**config.mk**
```make
export PLATFORM = asap7
export DESIGN_NAME = mac_array
export DESIGN_NICKNAME = d
export VERILOG_FILES = /design/src/rtl/mac_pkg.sv /design/src/rtl/mac_array_lane.sv /design/src/rtl/mac_array.sv
export SDC_FILE = /design/constraint.sdc
export NUM_CORES = 1
export LEC_CHECK = 0
export ABC_AREA = 1
export BUFFER_PORTS_ARGS = -buffer_cell BUFx2_ASAP7_75t_R
export CAP_MARGIN = 20
export CELL_PAD_IN_SITES_DETAIL_PLACEMENT = 1
export CELL_PAD_IN_SITES_GLOBAL_PLACEMENT = 2
export CORE_ASPECT_RATIO = 0.75
export CORE_MARGIN = 3
export CORE_UTILIZATION = 42
export CORNER = TC
export DETAILED_ROUTE_END_ITERATION = 10
export HOLD_SLACK_MARGIN = 3.0
export PLACE_DENSITY_LB_ADDON = 0.1
export SYNTH_ARGS = -nofsm -noshare
export SYNTH_HDL_FRONTEND = slang
export SYNTH_SLANG_ARGS = --single-unit
export TNS_END_PERCENT = 10
```
**constraint.sdc**
```tcl
# times in ps, capacitances in fF
create_clock -name clk -period 798 [get_ports clk]
set_input_delay 39.9 -clock clk [delete_from_list [all_inputs] [get_ports clk]]
set_output_delay 39.9 -clock clk [all_outputs]
set_load 0.5 [all_outputs]
```
**src/rtl/mac_pkg.sv**
```systemverilog
// Shared helpers for the MAC array: beat-counter sizing, lane packing offsets and
// the width-generic saturating adder used by every lane.
package mac_pkg;

    localparam int unsigned MAX_W = 64;

    function automatic int unsigned cnt_width(input int unsigned len);
        return (len <= 32'd2) ? 32'd1 : $clog2(len);
    endfunction

    function automatic int unsigned lane_lo(input int unsigned lane, input int unsigned width);
        return lane * width;
    endfunction

    // Operands arrive already extended to MAX_W; result is {ovf, value}, value valid in [w-1:0].
    function automatic logic [MAX_W:0] sat_add(
        input logic [MAX_W-1:0] a,
        input logic [MAX_W-1:0] b,
        input int unsigned      w,
        input logic             sgn,
        input logic             sat
    );
        logic [MAX_W-1:0] sum;
        logic [MAX_W-1:0] umax;
        logic [MAX_W-1:0] smax;
        logic [MAX_W-1:0] smin;
        logic [MAX_W-1:0] res;
        logic             ovf;
        sum  = a + b;
        umax = (64'd1 << w) - 64'd1;
        smax = (64'd1 << (w - 32'd1)) - 64'd1;
        smin = ~smax;
        if (sgn) begin
            ovf = ($signed(sum) > $signed(smax)) || ($signed(sum) < $signed(smin));
            if (sat && ovf) begin
                res = sum[MAX_W-1] ? smin : smax;
            end else begin
                res = sum;
            end
        end else begin
            ovf = (sum > umax);
            if (sat && ovf) begin
                res = umax;
            end else begin
                res = sum;
            end
        end
        return {ovf, res};
    endfunction

endpackage

```
**src/rtl/mac_array_lane.sv**
```systemverilog
// One MAC lane: product register, accumulator with optional saturation, sticky
// per-window overflow and the lane's slice of the result register.
module mac_array_lane
    import mac_pkg::*;
#(
    parameter int IN_WIDTH  = 8,
    parameter int ACC_WIDTH = 22,
    parameter int SIGNED    = 0,
    parameter int SATURATE  = 1
) (
    input  logic                 clk,
    input  logic                 rst_n,
    input  logic                 i_clear,
    input  logic                 i_accept,
    input  logic                 i_take,
    input  logic                 i_last,
    input  logic [IN_WIDTH-1:0]  i_img,
    input  logic [IN_WIDTH-1:0]  i_wt,
    output logic [ACC_WIDTH-1:0] o_data,
    output logic                 o_ovf
);

    localparam int PW = 2 * IN_WIDTH;
    localparam logic SGN = (SIGNED != 0);
    localparam logic SAT = (SATURATE != 0);

    logic [PW-1:0]        w_img_x;
    logic [PW-1:0]        w_wt_x;
    logic [PW-1:0]        w_prod;
    logic [MAX_W-1:0]     w_prod_x;
    logic [MAX_W-1:0]     w_acc_x;
    logic [MAX_W:0]       w_sat;
    logic [ACC_WIDTH-1:0] w_res;
    logic                 w_ovf;
    logic [MAX_W-ACC_WIDTH-1:0] w_unused_hi;

    logic [PW-1:0]        r_prod;
    logic [ACC_WIDTH-1:0] r_acc;
    logic                 r_ovf_acc;

    // Extending both operands to PW bits makes the modular product correct for either signedness.
    assign w_img_x  = {{IN_WIDTH{SGN & i_img[IN_WIDTH-1]}}, i_img};
    assign w_wt_x   = {{IN_WIDTH{SGN & i_wt[IN_WIDTH-1]}}, i_wt};
    assign w_prod   = w_img_x * w_wt_x;

    assign w_prod_x = {{(MAX_W-PW){SGN & r_prod[PW-1]}}, r_prod};
    assign w_acc_x  = {{(MAX_W-ACC_WIDTH){SGN & r_acc[ACC_WIDTH-1]}}, r_acc};
    assign w_sat    = sat_add(w_acc_x, w_prod_x, ACC_WIDTH, SGN, SAT);
    assign w_res    = w_sat[ACC_WIDTH-1:0];
    assign w_ovf    = w_sat[MAX_W];
    assign w_unused_hi = w_sat[MAX_W-1:ACC_WIDTH];

    // Product capture and accumulation; acc returns to 0 after each window so the next starts clean.
    always_ff @(posedge clk or negedge rst_n) begin
        if (!rst_n) begin
            r_prod    <= {PW{1'b0}};
            r_acc     <= {ACC_WIDTH{1'b0}};
            r_ovf_acc <= 1'b0;
            o_data    <= {ACC_WIDTH{1'b0}};
            o_ovf     <= 1'b0;
        end else if (i_clear) begin
            r_acc     <= {ACC_WIDTH{1'b0}};
            r_ovf_acc <= 1'b0;
        end else begin
            if (i_accept) begin
                r_prod <= w_prod;
            end
            if (i_take) begin
                if (i_last) begin
                    o_data    <= w_res;
                    o_ovf     <= r_ovf_acc | w_ovf;
                    r_acc     <= {ACC_WIDTH{1'b0}};
                    r_ovf_acc <= 1'b0;
                end else begin
                    r_acc     <= w_res;
                    r_ovf_acc <= r_ovf_acc | w_ovf;
                end
            end
        end
    end

endmodule

```
**src/rtl/mac_array.sv**
```systemverilog
// NUM_LANES parallel multiply-accumulate lanes sharing one beat counter, a
// two-stage pipeline and a single valid/ready result register.
module mac_array
    import mac_pkg::*;
#(
    parameter int NUM_LANES = 4,
    parameter int IN_WIDTH  = 8,
    parameter int ACC_WIDTH = 22,
    parameter int ACC_LEN   = 9,
    parameter int SIGNED    = 0,
    parameter int SATURATE  = 1
) (
    input  logic                           clk,
    input  logic                           rst_n,
    input  logic                           clear,
    input  logic                           in_valid,
    output logic                           in_ready,
    input  logic [NUM_LANES*IN_WIDTH-1:0]  img_in,
    input  logic [NUM_LANES*IN_WIDTH-1:0]  weight_in,
    output logic                           out_valid,
    input  logic                           out_ready,
    output logic [NUM_LANES*ACC_WIDTH-1:0] out_data,
    output logic [NUM_LANES-1:0]           out_ovf
);

    localparam int CW = cnt_width(ACC_LEN);

    logic [CW-1:0] r_beat_cnt;
    logic          r_p_valid;
    logic          r_p_last;
    logic          r_out_valid;
    logic          w_cnt_last;
    logic          w_stall;
    logic          w_accept;
    logic          w_take;

    // Only a finished window that cannot leave the pipeline blocks it.
    assign w_stall    = r_p_valid & r_p_last & r_out_valid & ~out_ready;
    assign in_ready   = ~clear & ~w_stall;
    assign w_accept   = in_valid & in_ready;
    assign w_take     = r_p_valid & ~w_stall & ~clear;
    assign w_cnt_last = (r_beat_cnt == CW'(ACC_LEN - 1));
    assign out_valid  = r_out_valid;

    // Beat counter, stage-1 valid/last flags and the result-valid flag.
    always_ff @(posedge clk or negedge rst_n) begin
        if (!rst_n) begin
            r_beat_cnt  <= {CW{1'b0}};
            r_p_valid   <= 1'b0;
            r_p_last    <= 1'b0;
            r_out_valid <= 1'b0;
        end else if (clear) begin
            r_beat_cnt  <= {CW{1'b0}};
            r_p_valid   <= 1'b0;
            r_p_last    <= 1'b0;
            r_out_valid <= 1'b0;
        end else begin
            if (w_accept) begin
                r_p_valid  <= 1'b1;
                r_p_last   <= w_cnt_last;
                r_beat_cnt <= w_cnt_last ? {CW{1'b0}} : r_beat_cnt + CW'(1);
            end else if (w_take) begin
                r_p_valid  <= 1'b0;
            end
            if (w_take && r_p_last) begin
                r_out_valid <= 1'b1;
            end else if (out_ready) begin
                r_out_valid <= 1'b0;
            end
        end
    end

    for (genvar g = 0; g < NUM_LANES; g++) begin : g_lane
        mac_array_lane #(
            .IN_WIDTH (IN_WIDTH),
            .ACC_WIDTH(ACC_WIDTH),
            .SIGNED   (SIGNED),
            .SATURATE (SATURATE)
        ) u_lane (
            .clk     (clk),
            .rst_n   (rst_n),
            .i_clear (clear),
            .i_accept(w_accept),
            .i_take  (w_take),
            .i_last  (r_p_last),
            .i_img   (img_in[lane_lo(g, IN_WIDTH) +: IN_WIDTH]),
            .i_wt    (weight_in[lane_lo(g, IN_WIDTH) +: IN_WIDTH]),
            .o_data  (out_data[lane_lo(g, ACC_WIDTH) +: ACC_WIDTH]),
            .o_ovf   (out_ovf[g])
        );
    end

endmodule
```
**asap7_excerpts/config.mk**
```make
# Excerpt of asap7/config.mk
# The design's config.mk overrides what is set with ?=.
export DONT_USE_CELLS          = *x1p*_ASAP7* *xp*_ASAP7*
export DONT_USE_CELLS          += SDF* ICG*
export IO_PLACER_H             ?= M4
export IO_PLACER_V             ?= M5
export PLACE_DENSITY ?= 0.60
export MIN_ROUTING_LAYER       ?= M2
export MIN_CLK_ROUTING_LAYER   ?= M4
export MAX_ROUTING_LAYER       ?= M7
```
**asap7_excerpts/tech.lef**
```lef
# Excerpt of asap7/lef/asap7_tech_1x_201209.lef
LAYER M1
  TYPE ROUTING ;
  DIRECTION VERTICAL ;
  PITCH 0.036 ;
  WIDTH 0.018 ;
END M1
LAYER M2
  TYPE ROUTING ;
  DIRECTION HORIZONTAL ;
  WIDTH 0.018 ;
  PITCH 0.045 0.036 ;
END M2
LAYER M3
  TYPE ROUTING ;
  DIRECTION VERTICAL ;
  PITCH 0.036 ;
  WIDTH 0.018 ;
END M3
LAYER M4
  TYPE ROUTING ;
  DIRECTION HORIZONTAL ;
  PITCH 0.048 ;
  WIDTH 0.024 ;
END M4
LAYER M5
  TYPE ROUTING ;
  DIRECTION VERTICAL ;
  PITCH 0.048 ;
  WIDTH 0.024 ;
END M5
LAYER M6
  TYPE ROUTING ;
  DIRECTION HORIZONTAL ;
  PITCH 0.064 ;
  WIDTH 0.032 ;
END M6
LAYER M7
  TYPE ROUTING ;
  DIRECTION VERTICAL ;
  PITCH 0.064 ;
  WIDTH 0.032 ;
  TYPE ROUTING ;
  DIRECTION VERTICAL ;
END M7
# Excerpt of asap7/lef/asap7sc7p5t_28_R_1x_220121a.lef
SITE asap7sc7p5t
  CLASS CORE ;
  SIZE 0.054 BY 0.270 ;
END asap7sc7p5t
```
**asap7_excerpts/setRC.tcl**
```tcl
# Excerpt of asap7/setRC.tcl
# Resistance in kohm and capacitance in fF, per um of wire. Final timing uses extracted values instead.
set_layer_rc -layer M2 -resistance 4.62311E-02 -capacitance 1.84542E-01
set_layer_rc -layer M3 -resistance 3.63251E-02 -capacitance 1.53955E-01
set_layer_rc -layer M4 -resistance 2.03083E-02 -capacitance 1.89434E-01
set_layer_rc -layer M5 -resistance 1.93005E-02 -capacitance 1.71593E-01
set_layer_rc -layer M6 -resistance 1.18619E-02 -capacitance 1.76146E-01
set_layer_rc -layer M7 -resistance 1.25311E-02 -capacitance 1.47030E-01
set_wire_rc -signal -resistance 3.23151E-02 -capacitance 1.73323E-01
set_wire_rc -clock -resistance 5.13971E-02 -capacitance 1.44549E-01
```
**asap7_excerpts/cells.lib**
```liberty
/* Excerpt of the cell library that the flow read, with its values unchanged. It holds, for a
   selection of cell families, the type with the most total area after synthesis of run 1. Some
   cells of the worst setup path after synthesis of run 1 are included. Some of that path's arcs
   have their delay table, with only the index points near the path's slews and loads. Of an arc's
   conditions, only those that set its delay on the path are kept. Units and nominal conditions, the
   same in each file, are given once. Everything else is left out. */
/* asap7/lib/NLDM/asap7sc7p5t_AO_RVT_TT_nldm_211120.lib.gz */
library (asap7sc7p5t_AO_RVT_TT_nldm_211120) {
  delay_model : table_lookup;
  capacitive_load_unit (1,ff);
  leakage_power_unit : "1pW";
  time_unit : "1ps";
  voltage_unit : "1V";
  nom_temperature : 25;
  nom_voltage : 0.7;
  operating_conditions (PVT_0P7V_25C) {
    process : 1;
    temperature : 25;
    voltage : 0.7;
  }
  lu_table_template (delay_template_7x7_x1) {
    variable_1 : input_net_transition;
    variable_2 : total_output_net_capacitance;
  }
  cell (AO21x1_ASAP7_75t_R) {
    area : 0.08748;
    pin (Y) {
      direction : output;
      function : "(A1 * A2) + (B)";
      max_capacitance : 46.08;
      timing () {
        related_pin : "A1";
        timing_sense : positive_unate;
        timing_type : combinational;
        cell_rise (delay_template_7x7_x1) {
          index_1 ("5, 10");
          index_2 ("0.72, 1.44");
          values ( \
            "16.8285, 20.1315", \
            "17.9467, 21.2481" \
          );
        }
      }
    }
    pin (A1) {
      direction : input;
      capacitance : 0.556025;
    }
    pin (A2) {
      direction : input;
      capacitance : 0.57002;
    }
    pin (B) {
      direction : input;
      capacitance : 0.570737;
    }
  }
}
/* asap7/lib/NLDM/asap7sc7p5t_SEQ_RVT_TT_nldm_220123.lib */
library (asap7sc7p5t_SEQ_RVT_TT_nldm_220123) {
  cell (DFFASRHQNx1_ASAP7_75t_R) {
    area : 0.37908;
    leakage_power () {
      value : 288.555;
    }
    pin (QN) {
      direction : output;
      function : "IQN";
      max_capacitance : 46.08;
    }
    pin (CLK) {
      direction : input;
      capacitance : 0.462899;
    }
    pin (D) {
      direction : input;
      capacitance : 0.561679;
    }
    pin (RESETN) {
      direction : input;
      capacitance : 0.73979;
    }
    pin (SETN) {
      direction : input;
      capacitance : 1.07945;
    }
    ff (IQN,IQNN) {
      clear : "!SETN";
      clocked_on : "CLK";
      next_state : "!D";
      preset : "!RESETN";
    }
  }
}
/* asap7/lib/NLDM/asap7sc7p5t_SIMPLE_RVT_TT_nldm_211120.lib.gz */
library (asap7sc7p5t_SIMPLE_RVT_TT_nldm_211120) {
  lu_table_template (delay_template_7x7_x1) {
    variable_1 : input_net_transition;
    variable_2 : total_output_net_capacitance;
  }
  cell (FAx1_ASAP7_75t_R) {
    area : 0.20412;
    leakage_power () {
      value : 212.189;
    }
    pin (CON) {
      direction : output;
      function : "(!A * !B) + (!A * !CI) + (!B * !CI)";
      max_capacitance : 46.08;
    }
    pin (SN) {
      direction : output;
      function : "(A * B * !CI) + (A * !B * CI) + (!A * B * CI) + (!A * !B * !CI)";
      max_capacitance : 46.08;
      timing () {
        related_pin : "CI";
        timing_sense : non_unate;
        timing_type : combinational;
        cell_rise (delay_template_7x7_x1) {
          index_1 ("5, 10, 20, 40");
          index_2 ("1.44, 2.88");
          values ( \
            "47.2193, 72.7181", \
            "48.6914, 74.2647", \
            "51.8091, 77.2825", \
            "57.8318, 83.7153" \
          );
        }
      }
    }
    pin (A) {
      direction : input;
      capacitance : 1.82696;
    }
    pin (B) {
      direction : input;
      capacitance : 1.99671;
    }
    pin (CI) {
      direction : input;
      capacitance : 1.49446;
    }
  }
  cell (NAND2x1_ASAP7_75t_R) {
    area : 0.08748;
    pin (Y) {
      direction : output;
      function : "(!A) + (!B)";
      max_capacitance : 46.08;
      timing () {
        related_pin : "A";
        timing_sense : negative_unate;
        timing_type : combinational;
        cell_rise (delay_template_7x7_x1) {
          index_1 ("20, 40, 80");
          index_2 ("1.44, 2.88, 5.76");
          values ( \
            "18.7545, 24.5881, 36.0576", \
            "25.3203, 32.1452, 43.7216", \
            "34.8475, 43.9521, 58.3469" \
          );
        }
      }
    }
    pin (A) {
      direction : input;
      capacitance : 0.990183;
    }
    pin (B) {
      direction : input;
      capacitance : 0.990331;
    }
  }
  cell (NOR2x1_ASAP7_75t_R) {
    area : 0.08748;
    leakage_power () {
      value : 82.0628;
    }
    pin (Y) {
      direction : output;
      function : "(!A * !B)";
      max_capacitance : 46.08;
      timing () {
        related_pin : "A";
        timing_sense : negative_unate;
        timing_type : combinational;
        cell_fall (delay_template_7x7_x1) {
          index_1 ("10, 20, 40");
          index_2 ("1.44, 2.88");
          values ( \
            "12.9493, 17.715", \
            "16.4268, 21.2972", \
            "21.9899, 28.065" \
          );
        }
      }
    }
    pin (A) {
      direction : input;
      capacitance : 1.00136;
    }
    pin (B) {
      direction : input;
      capacitance : 1.01718;
    }
  }
  cell (XNOR2x2_ASAP7_75t_R) {
    area : 0.16038;
    pin (Y) {
      direction : output;
      function : "(A * B) + (!A * !B)";
      max_capacitance : 92.16;
      timing () {
        related_pin : "A";
        timing_sense : negative_unate;
        timing_type : combinational;
        when : "!B";
        cell_fall (delay_template_7x7_x1) {
          index_1 ("40, 80");
          index_2 ("1.44, 2.88");
          values ( \
            "43.2003, 46.8208", \
            "49.7252, 53.332" \
          );
        }
      }
    }
    pin (A) {
      direction : input;
      capacitance : 0.972655;
    }
    pin (B) {
      direction : input;
      capacitance : 0.940348;
    }
  }
  cell (XOR2x2_ASAP7_75t_R) {
    area : 0.16038;
    leakage_power () {
      value : 239.295;
    }
    pin (Y) {
      direction : output;
      function : "(A * !B) + (!A * B)";
      max_capacitance : 92.16;
    }
    pin (A) {
      direction : input;
      capacitance : 0.920837;
    }
    pin (B) {
      direction : input;
      capacitance : 0.972031;
    }
  }
}
```
# Word-level counts from Yosys, hierarchy flattened
# Index checks and enable logic that the tools add are counted.
# W data, S select, Z words.
# word_totals
input_bits,69
reg_bits,255
output_inout_bits,94
# op_classes
bitwise_logic,14
muxes,39
mul,4
add_sub_neg,5
n_reduce_logical,7
n_eq_ne,1
order_cmp,4
# ops
cell,n
$mux W22,16
$add A22 B16 Y23,4
$gt A23 B22 Y1 const B,4
$mul A8 B8 Y16,4
$mux W1,20
$mux W4,3
$and A1 B1 Y1,7
$reduce_bool A3 Y1,2
$add A4 B1 Y4 const B,1
$eq A4 B4 Y1 const B,1
$or A1 B1 Y1,4
$reduce_bool A2 Y1,2
$not A1 Y1,3
$reduce_and A3 Y1,1
$reduce_and A2 Y1,1
$logic_and A1 B1 Y1,1

# Depth between registers and ports, before layout
# Gate-level depths: netlist of run 1.
# logic_depth
depth_word,9
depth_mapped,23

# Hierarchy
# A second synthesis of run 1 with hierarchy kept.
# unflattened
cells_unflattened,2654
hier_area_um2,337.265
# modules_own_cells
mod,area_per_inst_um2,cells_each,instances
mac_array_lane (g_lane[1].u_lane ...),82.727,651,2
mac_array_lane (g_lane[3].u_lane),82.785,655,1
mac_array_lane (g_lane[0].u_lane),82.698,651,1
mac_array,6.328,46,1

# Worst setup path before layout of run 1
# Ideal clock, no wire load.
# synth_timing
path_type,input to register
from,in img_in[9]
to,reg g_lane[1].u_lane.r_prod[13]
path_slack_ps,176.0
t_arrival_ps,602.9
stages,18
required_ps,778.8
cell_sequence,BUFx2 > NAND2x1 > NOR2x1 > FAx1 > XNOR2x2 > FAx1 > FAx1 > FAx1 > FAx1 > OR3x1 > AND2x2 > NOR2x1 > OR3x1 > NAND2x1 > NOR2x1 > AOI21x1 > XOR2x2 > AO21x1
# synth_via
elab_chain_cells,1
# synth_lines
item,line,rtl
from (decl),mac_array.sv:18,"input logic [NUM_LANES*IN_WIDTH-1:0] img_in,"
$mul A8 B8 Y16,mac_array_lane.sv:44,assign w_prod = w_img_x * w_wt_x;
to (signal assigned),mac_array_lane.sv:56,r_prod <= {PW{1'b0}};
to (signal assigned),mac_array_lane.sv:66,r_prod <= w_prod;
to (decl),mac_array_lane.sv:37,logic [PW-1:0] r_prod;
# Every way passes these cells.
# A chain may end at the register's enable or synchronous reset.

# Worst setup path in the final report of run 1
# Same ends and word-level chain as after synthesis.

# The excerpt's cells in the synthesized netlist of run 1
# synth_cell_usage
lib_cell,n,area_um2
DFFASRHQNx1,255,96.665
XOR2x2,202,32.397
FAx1,150,30.618
NOR2x1,317,27.731
NAND2x1,152,13.297
AO21x1,124,10.848
XNOR2x2,50,8.019
other types (37),1365,115.926
total,2615,335.500

# Cell delays on the worst setup path before layout of run 1
# Ideal clock, no wire load.
# synth_path_start
path_type,input to register
input_arrival_ps,39.9
# synth_arcs
lib_cell,pins,edge_in_out,input_transition_ps,fanout,load_fF,arc_delay_ps
BUFx2,A->Y,fall->fall,0.0,10,8.15,29.1
NAND2x1,A->Y,fall->rise,31.5,2,1.80,24.1
NOR2x1,A->Y,rise->fall,27.1,1,1.49,18.6
FAx1,CI->SN,fall->rise,19.4,2,1.93,60.3
XNOR2x2,A->Y,rise->fall,65.8,1,1.49,47.6
FAx1,CI->SN,fall->fall,12.7,3,3.39,89.4
FAx1,B->CON,fall->rise,72.1,1,1.49,47.0
FAx1,CI->CON,rise->fall,57.5,1,1.49,34.0
FAx1,CI->CON,fall->rise,51.2,2,1.51,39.3
OR3x1,C->Y,rise->rise,54.0,1,0.53,24.9
AND2x2,B->Y,rise->rise,9.3,2,1.86,21.9
NOR2x1,B->Y,rise->fall,13.6,1,0.59,9.5
OR3x1,A->Y,fall->fall,14.5,1,0.99,29.4
NAND2x1,B->Y,fall->rise,14.0,2,1.86,16.3
NOR2x1,B->Y,rise->fall,23.3,1,0.96,13.4
AOI21x1,A2->Y,fall->rise,14.4,2,1.79,17.1
XOR2x2,A->Y,rise->rise,23.2,1,0.56,24.1
AO21x1,A1->Y,rise->rise,9.0,1,0.56,17.0
# synth_path_end
t_arrival_ps,602.9
required_ps,778.8
path_slack_ps,176.0

==> results.sh, run 1 <==
export IMPL_synth_yosys_warnings=1
export IMPL_worst_hold_startpoint="weight_in[17]"
export IMPL_setup_slack_ps=218
export IMPL_postSynthAreaPerCell_sq_um=0.128
export IMPL_slew_violations=0
export IMPL_worstPathRequired_ps=861
export IMPL_min_path_type="in -> reg"
export IMPL_crit_fanout=10
export IMPL_seq_area_frac_synth_pct=28.8
export IMPL_dp_hpwl_mm=6.13
export IMPL_clock_fmax_mhz=1720
export IMPL_firstDrtPassIters=4
export IMPL_r2r_setup_slack_ps=234
export IMPL_hold_viol=0
export IMPL_root_buffer="BUFx8"
export IMPL_crit_type="in -> reg"
export IMPL_start_util_pct=42.9
export IMPL_gp_congestion=0.574
export IMPL_dr_first_iter_drc_count=426
export IMPL_drive_gt1_share_pct=30.3
export IMPL_cts_inserted_buffers=16
export IMPL_dieArea_sq_um=1180
export IMPL_grt_max_degree=129
export IMPL_synth_seq_cells=255
export IMPL_grt_overflow_total=0
export IMPL_finalSetupViolations=0
export IMPL_grt_pass1_wl_mm=11.7
export IMPL_drcViolationCount=0
export IMPL_endpoint_kind="flip-flop"
export IMPL_clkSinkCount=255
export IMPL_post_place_ws_ps=126
export IMPL_reg2regPathDepth=15
export IMPL_cap_violations=0
export IMPL_wire_per_inst_um=2.37
export IMPL_cp_endpoint="g_lane[1].u_lane.r_prod[13]"
export IMPL_r2r_start="g_lane[3].u_lane.r_acc[0]"
export IMPL_peakVddDrop_mv=2.73
export IMPL_synth_cells=2615
export IMPL_ctsHtreeMaxLevel=1
export IMPL_final_cell_mix="434 x INVx1, 317 x NOR2x1, 275 x AND2x2"
export IMPL_path_clk_slew_ps=17
export IMPL_synthSimpleGateAreaFrac_pct=24.2
export IMPL_status="finished clean"
export IMPL_grt_util_all_layers_pct=7.61
export IMPL_fin_crit_sh_pct=72.7
export IMPL_numPortBuffers=162
export IMPL_cts_setup_buffers=0
export IMPL_die_h_um=30.5
export IMPL_clock_latency_ps=88
export IMPL_rows=89
export IMPL_holdWs_ps=8.53
export IMPL_die_w_um=38.6
export IMPL_synth_fa_ha_area_share_pct=9.36
export IMPL_timing_rr_end="g_lane[3].u_lane.o_data[13]"
export IMPL_tightestPinTransition_ps=248
export IMPL_via_per_inst=6.91
export IMPL_syn_area_sq_um=336
export IMPL_power_leakage_nw=255
export IMPL_diodes=0
export IMPL_core_area_sq_um=782
export IMPL_vias=22000
export IMPL_ant_nets=0
export IMPL_clock_skew_ps=9.70
export IMPL_p_per_area_nw_per_um2=6060
export IMPL_rsz0062_at_grt="false"
export IMPL_cp_startpoint="img_in[9]"
export IMPL_fin_crit_ps=580
export IMPL_grt_pass1_vias=20900
export IMPL_wl_mm=7.54
export IMPL_startpoint_type="primary input"
export IMPL_final_common_cell="INVx1"
export IMPL_syn2layout_area_growth_pct=8.42
export IMPL_clock_path_buffers=3
export IMPL_synth_xor_area_share_pct=12.1
export IMPL_cp_data_arrival_time_ps=644
export IMPL_synth_comb_area_leader="simple AND/OR/NAND/NOR gates"
export IMPL_io_pins=163
export IMPL_slew_headroom_pct=22.6
export IMPL_synth_distinct_cells=44
export IMPL_layout_nets=3167
export IMPL_setup_tns_ps=0
export IMPL_cts_tree="done"
export IMPL_synth_compound_area_share_pct=16.8
[power breakdown]
group          internal (mW)  switching, mW
Combinational          0.680          0.746
Sequential             0.379          0.107
Clock                  0.158          0.136
[area by class of cell]
cell class / count / area (sq um)
inverter: 443 / 19.5
fill: 5286 / 419
clock inverter: 2 / 0.175
clock buffer: 25 / 6.07
sequential: 255 / 96.7
tap: 223 / 6.50
timing repair buffer: 183 / 14.2
multi-input combinational: 1794 / 209
tie: 255 / 11.2
[logic make-up after synthesis]
| logic type | Yosys count |
|---|---|
| AND/OR/NAND/NOR | 889 |
| buffers and inverters | 565 |
| AO/OA/AOI/OAI | 496 |
| flip-flops | 255 |
| XOR/XNOR | 253 |
| adder cells (fa/ha/maj) | 156 |
| other | 1 |
[critical path, cell delays in order]
cell and delay (ps):
BUFx2 31, NAND2x1 28, NOR2x1 20, FAx1 65
XNOR2x2 49, FAx1 92, FAx1 55, FAx1 37
FAx1 42, OR3x1 26, AND2x2 23, NOR2x1 11
OR3x1 30, NAND2x1 17, NOR2x1 15, AOI21x1 19
XOR2x2 25, AO21x1 17
[synthesized netlist by cell type (all sizes together)]
cell type	n	area share [%]
AO32	15	0.52
XOR2	202	9.7
AO221	7	0.30
NOR2	351	9.7
NAND3	4	0.23
AND5	2	0.070
AOI211	2	0.10
NAND2	156	4.1
AND2	275	7.2
INV	443	5.8
AND3	31	0.81
XNOR2	51	2.4
OR4	3	0.091
OR2	40	1.0
AOI21	114	4.0
NOR3	4	0.31
OAI21	94	3.3
OR3	22	0.57
AND4	1	0.030
AOI221	4	0.24
AOI22	9	0.39
MAJ	6	0.23
OA21	48	1.5
FA	150	9.1
OAI22	61	2.7
AO22	5	0.20
DFFASRHQN	255	29
AO21	132	3.5
OA211	3	0.10
OA22	2	0.087
BUF	122	2.9
TIEHI	1	0.013
[flip-flops by register name, summed over array words and instances (netlist names)]
name                     count
g_lane.u_lane.r_acc         88
g_lane.u_lane.o_data        88
out_valid                    1
g_lane.u_lane.o_ovf          4
r_p_valid                    1
r_p_last                     1
g_lane.u_lane.r_prod        64
g_lane.u_lane.r_ovf_acc      4
r_beat_cnt                   4
[what timing repair did]
item | CTS | global route
endpoints found under the hold margin | 96 | 0
resized for setup | 0 | 0
hold buffers | 11 | 0
[metal layers]
| layer | track usage [%] | wire [um] |
|---|---|---|
| M2 | 20.7 | 3550 |
| M5 | 1.19 | 198 |
| M3 | 13.4 | 3210 |
| M6 | 0 | 0 |
| M4 | 2.02 | 579 |
| M7 | 0 | 0 |
[per-stage QoR]
step	power [mW]	area, sq um	utilization [%]	std cells
floorplan	1.76	347	-	2869
global placement	1.91	356	45.5	3141
detailed placement	1.92	356	45.5	3141
CTS	2.22	363	46.4	3179
global route	2.31	364	46.5	3180
finish	2.21	364	46.5	3180
[how the worst min path moves through the flow]
stage	end	slack, ps	depth (start not counted)
detailed placement	g_lane[2].u_lane.o_data[10]	50	1
global route	out_valid	7	4
finish	g_lane[2].u_lane.r_prod[1]	9	4
global placement	g_lane[0].u_lane.r_acc[12]	52	1
floorplan	g_lane[0].u_lane.o_data[0]	19	0
CTS	g_lane[1].u_lane.r_prod[0]	4	4
No activity file was read; power rests on OpenSTA's default activity.
==> inputs of run 2 (changes only) <==
Clock period 798 ps to 540 ps, I/O delays scaled along.
==> run 2 against run 1 <==
- clock skew increased by 0.15 ps
- largest power group unchanged
- the run now ends with hold timing unresolved
- final area increased by 6.0%
- die area unchanged
- clock power increased by 57%
- power increased by 57%
- via count increased by 4.3%
- non-clock buffer count increased by 221
==> results.sh, run 2 (synthesis results as in run 1) <==
export IMPL_post_place_ws_ps=-74.6
export IMPL_min_path_type="in -> async"
export IMPL_tightestPinTransition_ps=250
export IMPL_fin_crit_ps=519
export IMPL_grt_max_degree=129
export IMPL_dr_first_iter_drc_count=406
export IMPL_clock_skew_ps=9.85
export IMPL_gp_congestion=0.578
export IMPL_rows=89
export IMPL_r2r_start="g_lane[3].u_lane.r_acc[0]"
export IMPL_die_h_um=30.5
export IMPL_crit_fanout=6
export IMPL_power_mw=3.47
export IMPL_vias=22900
export IMPL_syn2layout_area_growth_pct=14.9
export IMPL_cp_data_arrival_time_ps=579
export IMPL_drcViolationCount=0
export IMPL_grt_pass1_vias=21900
export IMPL_path_clk_slew_ps=18
export IMPL_power_internal_mw=1.93
export IMPL_final_cell_mix="434 x INVx1, 317 x NOR2x1, 266 x AND2x2"
export IMPL_cap_violations=0
export IMPL_status="finished with violations"
export IMPL_worstPathRequired_ps=600
export IMPL_numPortBuffers=162
export IMPL_layout_nets=3389
export IMPL_clock_fmax_mhz=1930
export IMPL_grt_overflow_total=0
export IMPL_dieArea_sq_um=1180
export IMPL_crit_family="adder cells"
export IMPL_final_cell_count_no_fill=3403
export IMPL_swShare_pct=44.3
export IMPL_core_area_sq_um=782
export IMPL_slew_headroom_pct=21.9
export IMPL_critPathSlowestCell="FAx1"
export IMPL_cts_inserted_buffers=17
export IMPL_clock_path_buffers=3
export IMPL_via_per_inst=6.73
export IMPL_hold_viol=2
export IMPL_finalSetupViolations=0
export IMPL_startpoint_type="primary input"
export IMPL_critPathMostFrequentCell="FAx1"
export IMPL_firstDrtPassIters=4
export IMPL_final_common_cell="INVx1"
export IMPL_io_pins=163
export IMPL_violations="hold timing"
export IMPL_clkSinkCount=255
export IMPL_cp_startpoint="weight_in[19]"
export IMPL_clock_power_share_pct=13.3
export IMPL_setup_slack_ps=20.8
export IMPL_power_leakage_nw=286
export IMPL_diodes=0
export IMPL_p_per_area_nw_per_um2=9010
export IMPL_crit_buf_inv=5
export IMPL_ctsHtreeMaxLevel=1
export IMPL_switchingPower_mw=1.54
export IMPL_endpoint_kind="flip-flop"
export IMPL_wl_mm=7.85
export IMPL_grt_pass1_wl_mm=12.2
export IMPL_rsz0062_at_grt="false"
export IMPL_critPathMaxStageDelay_ps=63
export IMPL_start_util_pct=42.9
export IMPL_fin_crit_sh_pct=96.1
export IMPL_clock_latency_ps=91
export IMPL_wire_per_inst_um=2.31
export IMPL_slew_violations=0
export IMPL_worstPathCellList="BUFx2, AND2x2, FAx1, INVx1, FAx1, INVx1, FAx1, INVx1, FAx1, BUFx3, NOR2x1, AO21x1, OA21x2, NAND2x1, AO22x1, OAI21x1, NAND2x1, AO21x1, XOR2x2, OAI21x1"
export IMPL_reg_largest_list="g_lane.u_lane.o_data: 88 flops, g_lane.u_lane.r_acc: 88 flops, g_lane.u_lane.r_prod: 64 flops"
export IMPL_peakVddDrop_mv=5.01
export IMPL_drive_gt1_share_pct=35.3
export IMPL_holdWs_ps=-1.69
export IMPL_comb_power_share_pct=66.0
export IMPL_dp_hpwl_mm=6.45
export IMPL_grt_util_all_layers_pct=7.95
export IMPL_dp_cells=3359
export IMPL_cts_tree="done"
export IMPL_seq_power_share_pct=20.7
export IMPL_crit_type="in -> reg"
export IMPL_fill_cells=5369
export IMPL_root_buffer="BUFx8"
export IMPL_die_w_um=38.6
export IMPL_ant_nets=0
[run 2: layer usage]
metal  track usage, %  part of all wire (%)  routed length (um)  up-vias
M1                  -                     -                   -     8549
M2               21.3                    46                3590    13300
M3               14.0                    43                3360      914
M4               2.57                   9.2                 722      130
M5               1.06                   2.3                 179        2
M6                  0                     0                   0        0
M7                  0                     0                   0        -
[run 2: path summary, 6_finish.rpt]
path	to	slack, ps	cells after the start
min	g_lane[1].u_lane.r_prod[5]	-2	4
min reg2reg	g_lane[3].u_lane.o_data[20]	56	1
max reg2reg	g_lane[3].u_lane.o_data[9]	26	16
min in group clk	out_valid	9	5
max	g_lane[2].u_lane.r_prod[14]	21	20
max in group asynchronous	g_lane[3].u_lane.r_prod[11]	447	4
[run 2: layout make-up]
class                           instances  area (sq um)  share of cell area (%)
Clock buffer                           19          5.42                    1.41
Clock inverter                         10          1.53                   0.397
Inverter                              443          19.5                    5.07
Multi-Input combinational cell       1794           210                    54.6
Sequential cell                       255          96.7                    25.1
Tap cell                              223          6.50                    1.69
Tie cell                              255          11.2                    2.89
Timing Repair Buffer                  404          34.4                    8.92
[run 2: what timing repair did]
item	4_1_cts	5_1_grt
setup buffers	0	4
hold buffers	11	0
endpoints found under the setup margin	0	5
hold endpoints to repair	143	0
[run 2: worst register-to-register path, stage delays in order (launching register included)]
cell and delay (ps):
DFFASRHQNx1 72, NOR2x1 16, INVx1 23, OA21x2 27, OA22x2 25, FAx1 27
OA21x2 34, OA21x2 26, AO21x1 31, AOI21x1 22, AOI21x1 21, OAI21x1 37
NOR3x2 42, BUFx6f 38, NOR2x2 20, NOR2x1 16, AO21x2 30
[run 2: metrics by stage]
| stage | util, % | TNS, ps | cell area, sq um |
|---|---|---|---|
| after floorplan | - | -279 | 348 |
| after global placement | 48.2 | -1106 | 377 |
| after detailed placement | 48.2 | -1267 | 377 |
| after CTS | 49.2 | 0 | 385 |
| after global routing | 49.3 | 0 | 385 |
| final | 49.3 | 0 | 385 |
[run 2: power by group through the flow]
stage / logic [mW] / registers (mW) / clock network (mW)
2_1_floorplan: 1.92 / 0.693 / 0
3_3_place_gp: 2.27 / 0.724 / 0
3_5_place_dp: 2.30 / 0.727 / 0
4_1_cts: 2.30 / 0.718 / 0.468
5_1_grt: 2.42 / 0.727 / 0.487
6_report: 2.29 / 0.718 / 0.461
==> inputs of run 3 (changes only) <==
Settings changed: CELL_PAD_IN_SITES_DETAIL_PLACEMENT 1 to unset, CELL_PAD_IN_SITES_GLOBAL_PLACEMENT 2 to unset, CORE_UTILIZATION 42 to 49, PLACE_DENSITY set to 0.69, PLACE_DENSITY_LB_ADDON 0.1 to unset.
==> run 3 against run 2 <==
- first-iteration DRC count grew 6.7%
- combinational power is essentially flat
- largest power group unchanged
- power decreased by 1.9%
- die area is 12% lower
- sequential share of layout area up 0.17 points
- the flow now finishes without violations
- via count down 0.70%
- final area shrank 0.68%
- core utilization rose by 7.3 points
- worst setup slack gained 0.23 ps
- maximum frequency about the same
- count of clock-buffer cells in the layout is 3 higher
- worst hold slack improved by 6.2 ps
==> results.sh, run 3 (synthesis results as in run 1) <==
export IMPL_clock_latency_ps=87
export IMPL_diodes=0
export IMPL_fill_cells=3553
export IMPL_crit_buf_inv=4
export IMPL_cap_violations=0
export IMPL_firstDrtPassIters=3
export IMPL_fin_crit_ps=519
export IMPL_cp_startpoint="weight_in[3]"
export IMPL_power_leakage_nw=282
export IMPL_numPortBuffers=162
export IMPL_drcViolationCount=0
export IMPL_power_mw=3.41
export IMPL_grt_pass1_wl_mm=11.1
export IMPL_vias=22800
export IMPL_fin_crit_sh_pct=96.1
export IMPL_grt_util_all_layers_pct=7.98
export IMPL_hold_viol=0
export IMPL_clkSinkCount=255
export IMPL_via_per_inst=6.75
export IMPL_startpoint_type="primary input"
export IMPL_wire_per_inst_um=2.05
export IMPL_dp_hpwl_mm=5.72
export IMPL_r2r_start="g_lane[3].u_lane.r_acc[0]"
export IMPL_clock_path_buffers=3
export IMPL_slew_violations=0
export IMPL_io_pins=163
export IMPL_p_per_area_nw_per_um2=8900
export IMPL_critPathMostFrequentCell="FAx1"
export IMPL_grt_max_degree=112
export IMPL_setup_tns_ps=0
export IMPL_grt_pass1_vias=21100
export IMPL_core_area_sq_um=676
export IMPL_endpoint_kind="flip-flop"
export IMPL_tightestPinTransition_ps=304
export IMPL_rsz0062_at_grt="false"
export IMPL_gp_congestion=0.565
export IMPL_dpl_cell_area_sq_um=375
export IMPL_peakVddDrop_mv=3.42
export IMPL_root_buffer="BUFx8"
export IMPL_finalSetupViolations=0
export IMPL_crit_fanout=6
export IMPL_layout_nets=3377
export IMPL_worstPathCellList="BUFx2, AND2x4, FAx1, INVx1, FAx1, INVx1, FAx1, INVx1, FAx1, XNOR2x2, NOR2x1, OAI21x1, NOR2x1, OR3x1, NAND2x1, NOR2x1, OA21x2, XOR2x2, AO21x1"
export IMPL_ant_nets=0
export IMPL_final_common_cell="INVx1"
export IMPL_design_area_sq_um=383
export IMPL_clock_fmax_mhz=1930
export IMPL_reg_largest_list="g_lane.u_lane.o_data: 88 flops, g_lane.u_lane.r_acc: 88 flops, g_lane.u_lane.r_prod: 64 flops"
export IMPL_slew_headroom_pct=4.91
export IMPL_final_cell_mix="434 x INVx1, 317 x NOR2x1, 266 x AND2x2"
export IMPL_seqCellArea_sq_um=96.7
export IMPL_min_path_type="in -> async"
export IMPL_die_w_um=36.2
export IMPL_die_h_um=28.7
export IMPL_crit_family="adder cells"
export IMPL_critPathSlowestCell="FAx1"
export IMPL_path_clk_slew_ps=16
export IMPL_dieArea_sq_um=1040
export IMPL_cts_inserted_buffers=16
export IMPL_wl_mm=6.93
export IMPL_clock_skew_ps=9.04
export IMPL_drive_gt1_share_pct=35.1
export IMPL_crit_type="in -> reg"
export IMPL_critPathMaxStageDelay_ps=84
export IMPL_worstPathRequired_ps=604
export IMPL_rows=83
export IMPL_cts_tree="done"
export IMPL_cp_data_arrival_time_ps=583
export IMPL_multi_input_area_sq_um=210
export IMPL_status="finished clean"
export IMPL_syn2layout_area_growth_pct=14.1
export IMPL_start_util_pct=49.6
export IMPL_ctsHtreeMaxLevel=1
export IMPL_grt_overflow_total=0
export IMPL_dr_first_iter_drc_count=433
## run 3: final timing paths
| kind | endpoint | slack (ps) | cells after the start |
|---|---|---|---|
| max in group asynchronous | g_lane[1].u_lane.r_acc[3] | 420 | 5 |
| worst max register to register | g_lane[3].u_lane.o_data[2] | 37 | 16 |
| worst min register to register | g_lane[3].u_lane.o_data[16] | 57 | 1 |
| worst min-delay path | g_lane[0].u_lane.r_acc[7] | 4 | 5 |
| worst max-delay path | g_lane[0].u_lane.r_prod[13] | 21 | 19 |
| min in group clk | g_lane[1].u_lane.r_prod[0] | 7 | 5 |
## run 3: through the flow
step	hold WS, ps	instances	setup slack [ps]	utilization (%)
floorplan	5.84	2869	-32.4	-
global placement	44.4	3332	-62.9	55.5
detailed placement	46.2	3332	-71.6	55.5
CTS	4.06	3373	21.0	56.6
global route	4.89	3374	0.0774	56.6
finish	4.47	3374	21.1	56.6
## run 3: cell type report
class | instances | area share [%]
Multi-Input combinational cell | 1794 | 54.9
Sequential cell | 255 | 25.3
Timing Repair Buffer | 393 | 8.59
Inverter | 443 | 5.10
Tie cell | 255 | 2.91
Tap cell | 208 | 1.58
Clock buffer | 22 | 1.53
Clock inverter | 4 | 0.0952
## run 3: what timing repair did
item	CTS	global route
setup buffers	0	1
endpoints found under the setup margin	0	5
hold buffers	15	0
endpoints found under the hold margin	87	0
## run 3: worst min-delay path: stages
cell and delay (ps):
BUFx2 13, BUFx2 16, BUFx2 16, BUFx8 23
BUFx6f 29
## run 3: where the power goes
group          switching [mW]  internal [mW]  leakage [nW]
clock network           0.201          0.230          9.47
logic                    1.12           1.14           234
registers               0.156          0.560          39.1
total                    1.48           1.93           282
## run 3: per-layer routing
metal / track usage (%) / routed length (um) / share of wire (%)
M2: 20.6 / 2780 / 40
M3: 14.9 / 3140 / 45
M4: 2.33 / 832 / 12
M5: 1.21 / 180 / 2.6
M6: 0 / 0 / 0
M7: 0 / 0 / 0
